<file path="src/rtl/uart_tx.sv">
// rtl/uart_tx.sv - 8N1 UART transmitter: 32-bit words through a FIFO, sent LSB byte first, with a sent-byte address counter
module uart_tx #(
    parameter int BPS_CNT    = 10416,
    parameter int FIFO_DEPTH = 4
) (
    input  logic        clk,
    input  logic        reset,
    input  logic [31:0] DataIn,
    input  logic        DataValid,
    output logic        DataReady,
    output logic        tx,
    output logic        Busy,
    output logic        Sent,
    output logic [31:0] Address
);
    localparam int AW = $clog2(FIFO_DEPTH);
    localparam int CW = $clog2(BPS_CNT);

    typedef enum logic [1:0] {S_IDLE, S_START, S_DATA, S_STOP} state_t;

    state_t        state;
    state_t        state_nx;

    logic [31:0]   mem [FIFO_DEPTH];
    logic [AW-1:0] wr_ptr;
    logic [AW-1:0] rd_ptr;
    logic [AW:0]   count;
    logic          full;
    logic          empty;
    logic          push;
    logic          pop;

    logic [CW-1:0] baud_cnt;
    logic [2:0]    bit_idx;
    logic [1:0]    byte_idx;
    logic [31:0]   shreg;
    logic          bit_end;
    logic          tx_nx;
    logic          word_done;
    logic          done_d;

    assign full      = (count == (AW+1)'(FIFO_DEPTH));
    assign empty     = (count == '0);
    assign DataReady = !full;
    // No pass-through: a full FIFO refuses a word even on the cycle it pops.
    assign push      = DataValid && !full;
    assign bit_end   = (baud_cnt == CW'(BPS_CNT - 1));
    assign Busy      = !empty || (state != S_IDLE);

    // FIFO storage; contents need no reset because count gates every read.
    always_ff @(posedge clk) begin
        if (push) begin
            mem[wr_ptr] <= DataIn;
        end
    end

    // FIFO pointers and occupancy; simultaneous push and pop leave count unchanged.
    always_ff @(posedge clk or posedge reset) begin
        if (reset) begin
            wr_ptr <= '0;
            rd_ptr <= '0;
            count  <= '0;
        end else begin
            if (push) begin
                wr_ptr <= wr_ptr + AW'(1);
            end
            if (pop) begin
                rd_ptr <= rd_ptr + AW'(1);
            end
            case ({push, pop})
                2'b10:   count <= count + (AW+1)'(1);
                2'b01:   count <= count - (AW+1)'(1);
                default: count <= count;
            endcase
        end
    end

    // FSM state register.
    always_ff @(posedge clk or posedge reset) begin
        if (reset) begin
            state <= S_IDLE;
        end else begin
            state <= state_nx;
        end
    end

    // Next-state logic, line level for the next cycle, FIFO pop and word completion.
    always_comb begin
        state_nx  = state;
        tx_nx     = 1'b1;
        pop       = 1'b0;
        word_done = 1'b0;
        case (state)
            S_IDLE: begin
                if (!empty) begin
                    pop      = 1'b1;
                    state_nx = S_START;
                end
            end
            S_START: begin
                tx_nx = 1'b0;
                if (bit_end) begin
                    state_nx = S_DATA;
                end
            end
            S_DATA: begin
                tx_nx = shreg[bit_idx];
                if (bit_end && (bit_idx == 3'd7)) begin
                    state_nx = S_STOP;
                end
            end
            S_STOP: begin
                if (bit_end) begin
                    if (byte_idx == 2'd3) begin
                        word_done = 1'b1;
                        state_nx  = S_IDLE;
                    end else begin
                        state_nx  = S_START;
                    end
                end
            end
            default: state_nx = S_IDLE;
        endcase
    end

    // Datapath: baud/bit/byte counters, shift register, registered line,
    // and completion pulse delayed to line the pulse up with the end of the registered stop bit.
    always_ff @(posedge clk or posedge reset) begin
        if (reset) begin
            baud_cnt <= '0;
            bit_idx  <= '0;
            byte_idx <= '0;
            shreg    <= '0;
            tx       <= 1'b1;
            done_d   <= 1'b0;
            Sent     <= 1'b0;
            Address  <= '0;
        end else begin
            tx     <= tx_nx;
            done_d <= word_done;
            Sent   <= done_d;
            if (done_d) begin
                Address <= Address + 32'd4;
            end
            if ((state == S_IDLE) || bit_end) begin
                baud_cnt <= '0;
            end else begin
                baud_cnt <= baud_cnt + CW'(1);
            end
            if (pop) begin
                shreg    <= mem[rd_ptr];
                byte_idx <= '0;
                bit_idx  <= '0;
            end
            if ((state == S_DATA) && bit_end) begin
                bit_idx <= bit_idx + 3'd1;
            end
            if ((state == S_STOP) && bit_end && (byte_idx != 2'd3)) begin
                byte_idx <= byte_idx + 2'd1;
                shreg    <= {8'h00, shreg[31:8]};
            end
        end
    end
endmodule

</file>
<file path="config.mk">
export PLATFORM = asap7
export DESIGN_NAME = uart_tx
export DESIGN_NICKNAME = d
export VERILOG_FILES = /design/src/rtl/uart_tx.sv
export SDC_FILE = /design/constraint.sdc
export NUM_CORES = 1
export LEC_CHECK = 0
export BUFFER_PORTS_ARGS = -buffer_cell BUFx2_ASAP7_75t_R
export CAP_MARGIN = 0
export CORE_MARGIN = 0.75
export CORE_UTILIZATION = 37
export CORNER = TC
export CTS_CLUSTER_SIZE = 25
export DETAILED_ROUTE_END_ITERATION = 16
export PLACE_DENSITY = 0.63
export SYNTH_ARGS = -nofsm -noshare
export SYNTH_HDL_FRONTEND = slang
export SYNTH_SLANG_ARGS = --single-unit
</file>
<file path="constraint.sdc">
# times in ps, capacitances in fF
create_clock -name clk -period 450 [get_ports clk]
set_input_delay 90 -clock clk [delete_from_list [all_inputs] [get_ports clk]]
set_output_delay 90 -clock clk [all_outputs]
set_load 0.5 [all_outputs]
</file>
==> results of run 1 <==
[power by group through the flow]
stage / combinational [uW] / sequential (uW) / clock, uW
2_1_floorplan: 931 / 1110 / 0
3_3_place_gp: 1010 / 1120 / 0
3_5_place_dp: 1010 / 1120 / 0
4_1_cts: 1020 / 1110 / 465
5_1_grt: 1080 / 1120 / 487
6_report: 1020 / 1110 / 457
[metal layers]
layer  global-route usage (%)  up-vias  part of all wire [%]
M7                          0        -                     0
M6                          0        0                     0
M5                      1.281        0                   2.8
M4                      1.850       68                   6.8
M3                      13.92      327                    48
M2                      16.85     5276                    43
M1                          -     3797                     -
[critical path: cells and delay by family, from the launching register on]
family,cells,cell delay [ps]
compound gates,2,88
simple gates,3,176
flops,1,85
[kinds of logic after synthesis]
family | after synthesis | share of synthesized area (%)
compound gates | 279 | 18.48
xor+xnor | 33 | 3.555
buf+inv | 219 | 7.942
flops | 221 | 48.75
other cells | 2 | 0.05876
simple gates | 351 | 21.21
[registers in the layout (all words and copies together) (netlist names)]
register	count
byte_idx	2
count	3
wr_ptr	2
Address	30
mem	128
shreg	32
rd_ptr	2
tx	1
done_d	1
bit_idx	3
Sent	1
state	2
baud_cnt	14
[per-stage QoR]
stage,worst slack [ps],total power (uW)
2_1_floorplan,5.143,2039
3_3_place_gp,94.53,2134
3_5_place_dp,93.55,2138
4_1_cts,85.54,2592
5_1_grt,74.71,2684
6_report,81.74,2583
[cell type report]
type	count	area (um2)
Fill cell	2008	234.7
Tie cell	95	4.155
Timing Repair Buffer	82	6.765
Tap cell	148	4.316
Sequential cell	221	72.58
Clock inverter	8	0.7144
Inverter	152	6.678
Clock buffer	43	5.992
Multi-Input combinational cell	663	64.39
[placed cells by master, fill, tap and decap left out, types with 2 or more instances in the layout]
cell type and instances:
AND2x2 18, AND3x1 25, AND4x1 5, AO21x1 161, AO21x2 21, BUFx2 78, BUFx3 5, BUFx4 3
BUFx4f 5, BUFx6f 8, BUFx8 25, DFFASRHQNx1 93, DFFHQNx1 128, INVx1 156, INVx3 3, NAND2x1 76
NOR2x1 143, NOR3x1 4, OA211x2 86, OA21x2 2, OAI21x1 8, OR2x2 10, OR3x1 49, OR4x1 9
OR5x1 9, TIEHIx1 93, TIELOx1 2, XNOR2x2 31, XOR2x2 2
[how the worst max path moves through the flow]
stage                         startpoint                     to  slack (ps)
CTS                 count[1]$_DFFE_PP0P_                   Busy          86
finish              state[0]$_DFFE_PP0P_  shreg[20]$_DFFE_PP0P_          82
floorplan                          reset           tx$_DFF_PP1_           5
detailed placement  state[0]$_DFFE_PP0P_  shreg[19]$_DFFE_PP0P_          94
global placement    state[0]$_DFFE_PP0P_  shreg[11]$_DFFE_PP0P_          95
global route        state[0]$_DFFE_PP0P_  shreg[20]$_DFFE_PP0P_          75
==> flow_summary.toml, run 1 <==
[critical_path]
r2r-end = "shreg[20]$_DFFE_PP0P_"
r2r-start = "state[0]$_DFFE_PP0P_"
end_kind = "register"
crit_type = "reg -> reg"
path_cells = "OR4x1, OR5x1, OR3x2, OA211x2, AO21x2"
crit_slowest_cell = "DFFASRHQNx1"
crit_arrival_ps = 461
critPathMaxFanout = 33
crit_required_ps = 543
startpoint_type = "register"
r2r_setup_slack_ps = 82
reg2reg_depth = 5
cpPeakStageDelay_ps = 85

[route]
vias = 9468
drc = 0
wl_m2_um = 1143
routed_wl_um = 2686
drtIter0Drc = 298
drt_pass1_iterations = 3
antenna_left = 0
avgRoutedWirePerCell_um = 1.902
m3WireLength_um = 1283
wl_m4_um = 183
via_per_inst = 6.705

[power_and_ir_drop]
leakage_uw = 0.1228
pwr_density_cell_nw_per_um2 = 15600
p_sw_uw = 849.6
internal_power_uw = 1734
seqPwrFrac_pct = 42.9
swShare_pct = 32.89
ir_drop_uv = 4940
p_comb_share_pct = 39.4
power_frac_clock_pct = 17.7

[timing]
max_freq_mhz = 2715
drv_slew = 0
setup_violations = 0
relSlewSlack_pct = 18.79
whs_ps = 10.08
grt_setup_unrepaired = "no"
timing.final.crit_share_pct = 81.84
min_period_ps = 368.3
finalHoldViolCount = 0
tightest_slew_ps = 259.9
clock_skew_ps = 9.297
finalSetupTns_ps = 0

[hold_path]
worst_hold_path_type = "in -> reg"
min_from = "DataIn[23]"
hold_path_depth = 2
min_to = "mem[3][23]$_DFFE_PP_"

[synthesis]
yosysTopAreaCell = "DFFHQNx1"
yosys_warnings = 1
synth.distinct_cells = 28
yosysSeqAreaShare_pct = 48.75
synth.area.top_cells = "DFFHQNx1 (25%), DFFASRHQNx1 (24%), AO21x1 (9.5%)"
yosys.area.top_type_share_pct = 25.07
yosysMostFrequentCell = "AO21x1"
synth.avg_cell_area_um2 = 0.1347
syn-instance-count = 1105
synth-seq-cells = 221
synth_area_um2 = 148.9
ys_async_sr_fraction_pct = 42.08
synth_common_cells = "AO21x1 (161), INVx1 (152), NOR2x1 (143), DFFHQNx1 (128), DFFASRHQNx1 (93)"
synth_ff_type = "DFFHQNx1"

[final_layout]
postLayoutCoreUtil_pct = 41.37
nets = 1278
drive_gt1_share_pct = 23.73
final_cell_count_no_fill = 1412
antennaDiodeCount = 0
fin_area_um2 = 165.6
areaGrowthSynthToFinish_pct = 11.22

[clock_tree]
cts_root_buffer = "BUFx4"
hold_buffers = 0
cts_sinks = 221
clock_latency_ps = 104
ctsResizeCount = 0
cts_tree = "done"
cts_setup_buffers = 0
htreeDepth = 1
clk_pin_slew_ps = 17
cts_made_buffers = 28
clockBufferDepth = 3

[placement]
hpwl_um = 1760
place_inst = 1361
placed_area_um2 = 158.9
numPortBuffers = 68
globalplace.congestion = 0.5257

[floorplanning]
die_h_um = 21.56
io-pin-count = 71
rows = 74
dieArea_um2 = 464.8
core_um2 = 400.3
die_w_um = 21.56
initial_core_util_pct = 37.19

[global_route]
track_usage_pct = 6.942
grt_max_degree = 106
grt_pass1_wl_um = 4260
grt_pass1_vias = 8489
grt-ovfl-total = 0

[job]
cap_violations = 0

[status]
run_status = "complete, no violations"
No activity file was read; power rests on OpenSTA's default activity.
==> inputs of run 2 (changes only) <==
--- a/config.mk
+++ b/config.mk
@@ -5,6 +5,7 @@
 export SDC_FILE = /design/constraint.sdc
 export NUM_CORES = 1
 export LEC_CHECK = 0
+export ABC_AREA = 1
 export BUFFER_PORTS_ARGS = -buffer_cell BUFx2_ASAP7_75t_R
 export CAP_MARGIN = 0
 export CORE_MARGIN = 0.75
@@ -12,7 +13,7 @@
 export CORNER = TC
 export CTS_CLUSTER_SIZE = 25
 export DETAILED_ROUTE_END_ITERATION = 16
-export PLACE_DENSITY = 0.63
+export PLACE_DENSITY = 0.61
 export SYNTH_ARGS = -nofsm -noshare
 export SYNTH_HDL_FRONTEND = slang
 export SYNTH_SLANG_ARGS = --single-unit
==> constraint.sdc (replaced) <==
# times in ps, capacitances in fF
create_clock -name clk -period 351 [get_ports clk]
set_input_delay 70.2 -clock clk [delete_from_list [all_inputs] [get_ports clk]]
set_output_delay 70.2 -clock clk [all_outputs]
set_load 0.5 [all_outputs]
==> run 2 against run 1 <==
Net effect: utilization decreased by 0.67 points; sequential power increased by 14%; via count increased by 10%; routed wire length increased by 16%; clock power increased by 28%; register-to-register slack got worse by 43 ps.
==> flow_summary.toml, run 2 <==
[status]
run_status = "complete, no violations"

[synthesis]
yosysTopAreaCell = "DFFHQNx1"
synth.avg_cell_area_um2 = 0.1410
yosysMostFrequentCell = "OAI21x1"
ys_async_sr_fraction_pct = 42.08
synth_area_um2 = 176.5
synth.distinct_cells = 37
synth-seq-cells = 221
synth_common_cells = "OAI21x1 (195), NAND2x1 (187), INVx1 (153), DFFHQNx1 (128), AOI21x1 (118)"
yosysSeqAreaShare_pct = 41.12
synth.area.top_cells = "DFFHQNx1 (21%), DFFASRHQNx1 (20%), OAI21x1 (13%)"
yosys_warnings = 1
yosys.area.top_type_share_pct = 21.15
syn-instance-count = 1252
synth_ff_type = "DFFHQNx1"

[final_layout]
antennaDiodeCount = 0
final_cell_mix = "OAI21x1 (195), NAND2x1 (187), INVx1 (151)"
drive_gt1_share_pct = 17.32
largest_reg_flops = 128
final_common_cell = "OAI21x1"
nets = 1430
fin_area_um2 = 191.8
postLayoutCoreUtil_pct = 40.70
top_regs = "mem x128, shreg x32, Address x30"
regMostFlops = "mem"
areaGrowthSynthToFinish_pct = 8.649

[timing]
timing.final.crit_share_pct = 95.11
max_freq_mhz = 2995
min_period_ps = 333.8
grt_setup_unrepaired = "no"
drv_slew = 0
tightest_slew_ps = 202.0
setup_violations = 0
relSlewSlack_pct = 36.86
clock_skew_ps = 8.467
finalSetupTns_ps = 0
whs_ps = 12.66
finalHoldViolCount = 0

[route]
vias = 10430
wl_m2_um = 1290
m3WireLength_um = 1599
drc = 0
avgRoutedWirePerCell_um = 1.997
wl_m4_um = 151
drt_pass1_iterations = 4
via_per_inst = 6.673
routed_wl_um = 3121
antenna_left = 0
drtIter0Drc = 221

[job]
cap_violations = 0

[critical_path]
end_kind = "primary output"
reg2reg_depth = 6
crit_required_ps = 281
r2r-start = "count[0]$_DFFE_PP0P_"
critPathMaxFanout = 4
cp-startpoint = "state[1]$_DFFE_PP0P_"
startpoint_type = "register"
crit_type = "reg -> out"
endpoint = "Busy"
crit_arrival_ps = 264
r2r-end = "mem[3][31]$_DFFE_PP_"
r2r_setup_slack_ps = 38

[clock_tree]
clk_pin_slew_ps = 19
cts_made_buffers = 15
ctsResizeCount = 0
cts_root_buffer = "BUFx8"
clock_latency_ps = 86
clockBufferDepth = 3
htreeDepth = 1
cts_tree = "done"
cts_sinks = 221

[global_route]
grt-ovfl-total = 0
grt_pass1_wl_um = 5014
grt_pass1_vias = 9757
grt_max_degree = 65
track_usage_pct = 7.128

[placement]
numPortBuffers = 68
placed_area_um2 = 185.9
hpwl_um = 2280
globalplace.congestion = 0.5404

[floorplanning]
dieArea_um2 = 544.8
io-pin-count = 71
die_w_um = 23.34
initial_core_util_pct = 37.46
rows = 80
core_um2 = 471.2
die_h_um = 23.34

[power_and_ir_drop]
pwr_density_cell_nw_per_um2 = 12510
leakage_uw = 0.1615
ir_drop_uv = 6444

[hold_path]
worst_hold_path_type = "in -> reg"
[run 2: cell types whose count changed in the layout (fill, tap and decap cells not counted), moves of 22 or more]
| cell | before | now |
|---|---|---|
| AO21x1 | 161 | 50 |
| AOI21x1 | 1 | 118 |
| BUFx8 | 25 | 3 |
| NAND2x1 | 76 | 187 |
| NAND2x2 | 0 | 25 |
| NAND3x1 | 1 | 27 |
| NOR2x1 | 143 | 79 |
| OA211x2 | 86 | 0 |
| OAI21x1 | 8 | 195 |
| OR3x1 | 49 | 4 |
| XNOR2x2 | 31 | 2 |
[run 2: power breakdown]
group	internal (uW)	switching, uW	total (uW)
Sequential	1080	185	1260
Clock	302	282	585
Combinational	230	324	554
[run 2: timing repair]
action / 4_1_cts / 5_1_grt
endpoints found under the setup margin: 1 / 0
hold buffers: 1 / 0
endpoints found under the hold margin: 11 / 0
setup buffers: 1 / 0
[run 2: final cells by class]
type                       instances  area, um2
multi-input combinational        804      88.62
clock buffer                      20      4.957
timing repair buffer              99      8.879
tap                              160      4.666
fill                            2321      279.5
clock inverter                     5     0.7582
tie                               95      4.155
sequential                       221      72.58
inverter                         159      7.159
[run 2: stage by stage]
stage                     setup WS [ps]  instances  total power [uW]
after global placement            51.53       1536              1837
after global routing             0.3583       1563              2487
after floorplan                   80.78       1345              1808
after CTS                         10.01       1563              2420
after detailed placement          45.41       1536              1847
final                             17.17       1563              2400
[run 2: kinds of logic (layout without fill, tap and decap cells)]
| logic type | count (synthesis) | after routing | share of synthesized area [%] |
|---|---|---|---|
| other | 2 | 95 | 0.04956 |
| flip-flops | 221 | 221 | 41.12 |
| XOR/XNOR | 21 | 21 | 1.908 |
| AND/OR/NAND/NOR | 404 | 404 | 24.11 |
| buffers and inverters | 225 | 283 | 8.624 |
| AO/OA/AOI/OAI | 379 | 379 | 24.19 |
[run 2: layer usage]
layer	up-vias	share of wire, %	track usage (%)
M1	4175	-	-
M6	0	0	0
M2	5928	41	16.78
M3	265	51	15.12
M5	0	2.5	1.280
M4	62	4.8	1.395
M7	-	0	0
[run 2: worst min path at each step]
stage | from | end | slack, ps | cells past startpoint
6_report | DataIn[9] | mem[2][9]$_DFFE_PP_ | 13 | 3
5_1_grt | DataIn[23] | mem[0][23]$_DFFE_PP_ | 10 | 3
4_1_cts | DataIn[21] | mem[1][21]$_DFFE_PP_ | 12 | 3
3_5_place_dp | mem[2][31]$_DFFE_PP_ | mem[2][31]$_DFFE_PP_ | 51 | 1
3_3_place_gp | mem[1][30]$_DFFE_PP_ | mem[1][30]$_DFFE_PP_ | 50 | 1
2_1_floorplan | mem[1][24]$_DFFE_PP_ | mem[1][24]$_DFFE_PP_ | 49 | 1
[run 2: worst max-delay path, stage by stage (launching register included)]
cell	delay (ps)
DFFASRHQNx1	60
AND2x2	31
INVx1	19
NOR2x1	20
NAND2x1	24
BUFx2	25
==> inputs of run 3 (changes only) <==
--- a/config.mk
+++ b/config.mk
@@ -7,10 +7,10 @@
 export LEC_CHECK = 0
 export ABC_AREA = 1
 export BUFFER_PORTS_ARGS = -buffer_cell BUFx2_ASAP7_75t_R
-export CAP_MARGIN = 0
 export CORE_MARGIN = 0.75
 export CORE_UTILIZATION = 37
 export CORNER = TC
+export CTS_BUF_LIST = BUFx8_ASAP7_75t_R BUFx16f_ASAP7_75t_R
 export CTS_CLUSTER_SIZE = 25
 export DETAILED_ROUTE_END_ITERATION = 16
 export PLACE_DENSITY = 0.61
==> run 3 against run 2 <==
Net effect: global-route usage about the same; critical path depth did not move; worst setup slack lost 1.4 ps; final cell count stayed put; clock power decreased by 3%; total power down 0.66%; die area unchanged; final area fell by 0.11%; largest cell class unchanged.
==> flow_summary.toml, run 3 (synthesized netlist as in run 2, its figures left out) <==
[status]
run_status = "complete, no violations"

[global_route]
grt_pass1_vias = 9750
grt-ovfl-total = 0
grt_pass1_wl_um = 5006
grt_max_degree = 65
track_usage_pct = 7.117

[power_and_ir_drop]
leakage_uw = 0.1612
ir_drop_uv = 6453
pwr_density_cell_nw_per_um2 = 12450
p_total_uw = 2384

[critical_path]
end_kind = "primary output"
cpPeakStageDelay_ps = 61
crit_required_ps = 281
critPathMaxFanout = 4
path_cells = "AND2x2, INVx1, NOR2x1, NAND2x1, BUFx2"
cp-startpoint = "state[1]$_DFFE_PP0P_"
crit_slowest_cell = "DFFASRHQNx1"
reg2reg_depth = 6
r2r-start = "count[0]$_DFFE_PP0P_"
r2r-end = "mem[3][31]$_DFFE_PP_"
crit_type = "reg -> out"
crit_arrival_ps = 265
startpoint_type = "register"
r2r_setup_slack_ps = 39
endpoint = "Busy"

[timing]
setup_violations = 0
min_period_ps = 335.3
grt_setup_unrepaired = "no"
finalSetupTns_ps = 0
drv_slew = 0
tightest_slew_ps = 194.4
max_freq_mhz = 2983
timing.final.crit_share_pct = 95.52
clock_skew_ps = 7.849
relSlewSlack_pct = 39.24
finalHoldViolCount = 0

[clock_tree]
clock_latency_ps = 85
clk_pin_slew_ps = 19
cts_root_buffer = "BUFx8"
cts_tree = "done"
cts_sinks = 221
ctsResizeCount = 0
clockBufferDepth = 3
cts_made_buffers = 15
htreeDepth = 1

[floorplanning]
dieArea_um2 = 544.8
core_um2 = 471.2
rows = 80
initial_core_util_pct = 37.46
die_h_um = 23.34
io-pin-count = 71
die_w_um = 23.34

[route]
drc = 0
routed_wl_um = 3113
antenna_left = 0
via_per_inst = 6.662
drtIter0Drc = 213
drt_pass1_iterations = 4
vias = 10410
avgRoutedWirePerCell_um = 1.992

[final_layout]
postLayoutCoreUtil_pct = 40.65
top_regs = "mem x128, shreg x32, Address x30"
fin_area_um2 = 191.6
areaGrowthSynthToFinish_pct = 8.533
final_cell_mix = "OAI21x1 (195), NAND2x1 (187), INVx1 (153)"
drive_gt1_share_pct = 17.18
largest_reg_flops = 128
nets = 1430
final_common_cell = "OAI21x1"
antennaDiodeCount = 0
regMostFlops = "mem"

[hold_path]
hold_path_depth = 3
worst_hold_path_type = "in -> reg"

[job]
cap_violations = 0

[placement]
numPortBuffers = 68
globalplace.congestion = 0.5404
placed_area_um2 = 185.9
hpwl_um = 2280
==> run 3: cell types whose count changed in the layout (fill, tap and decap cells not counted) <==
cell and delta:
INVx1 +2, INVx2 +2, BUFx10 -1, BUFx8 +1, BUFx2 -2, BUFx4f -2
==> run 3: routing by layer <==
| layer | part of all wire (%) | global-route usage (%) | routed length (um) | vias up |
|---|---|---|---|---|
| M2 | 41 | 16.76 | 1286 | 5907 |
| M5 | 2.4 | 1.221 | 74 | 0 |
| M4 | 4.9 | 1.402 | 152 | 60 |
| M6 | 0 | 0 | 0 | 0 |
| M3 | 51 | 15.13 | 1600 | 271 |
| M1 | - | - | - | 4175 |
| M7 | 0 | 0 | 0 | - |
==> run 3: what timing repair did <==
item                                    4_1_cts  5_1_grt
endpoints found under the setup margin        1        0
endpoints found under the hold margin        11        0
setup buffers                                 1        0
hold buffers                                  1        0
==> run 3: cell type report <==
cell class,count,area (um2)
fillers,2329,279.7
multi-input cells,804,88.62
flip-flops and latches,221,72.58
repair buffers,99,8.879
inverters,159,7.159
well taps,160,4.666
clock buffers,16,4.549
tie cells,95,4.155
clock inverters,9,0.9623
==> run 3: worst min-delay path by stage <==
stage,from,to,slack (ps)
2_1_floorplan,mem[1][24]$_DFFE_PP_,mem[1][24]$_DFFE_PP_,49
3_3_place_gp,mem[1][30]$_DFFE_PP_,mem[1][30]$_DFFE_PP_,50
3_5_place_dp,mem[2][31]$_DFFE_PP_,mem[2][31]$_DFFE_PP_,51
4_1_cts,DataIn[21],mem[1][21]$_DFFE_PP_,12
5_1_grt,DataIn[23],mem[0][23]$_DFFE_PP_,10
6_report,DataIn[23],mem[2][23]$_DFFE_PP_,14
==> run 3: through the flow <==
step                cells  setup slack, ps  hold WS [ps]
floorplan            1345            80.78         49.33
global placement     1536            51.53         50.46
detailed placement   1536            45.41         51.01
CTS                  1563            8.955         11.53
global route         1563           0.5413         9.931
finish               1563            15.72         13.55
==> run 3: critical path: cells and delay by family (launching register included) <==
family                 cells  cell delay (ps)
flip-flops                 1               61
AND/OR/NAND/NOR            3               75
buffers and inverters      2               44
==> run 3: report_power, final <==
group	total [uW]	switching [uW]	leakage, uW	internal, uW
clock network	569	282	0.00802	286
logic	554	324	0.108	230
registers	1260	185	0.0451	1080
total	2380	791	0.161	1590
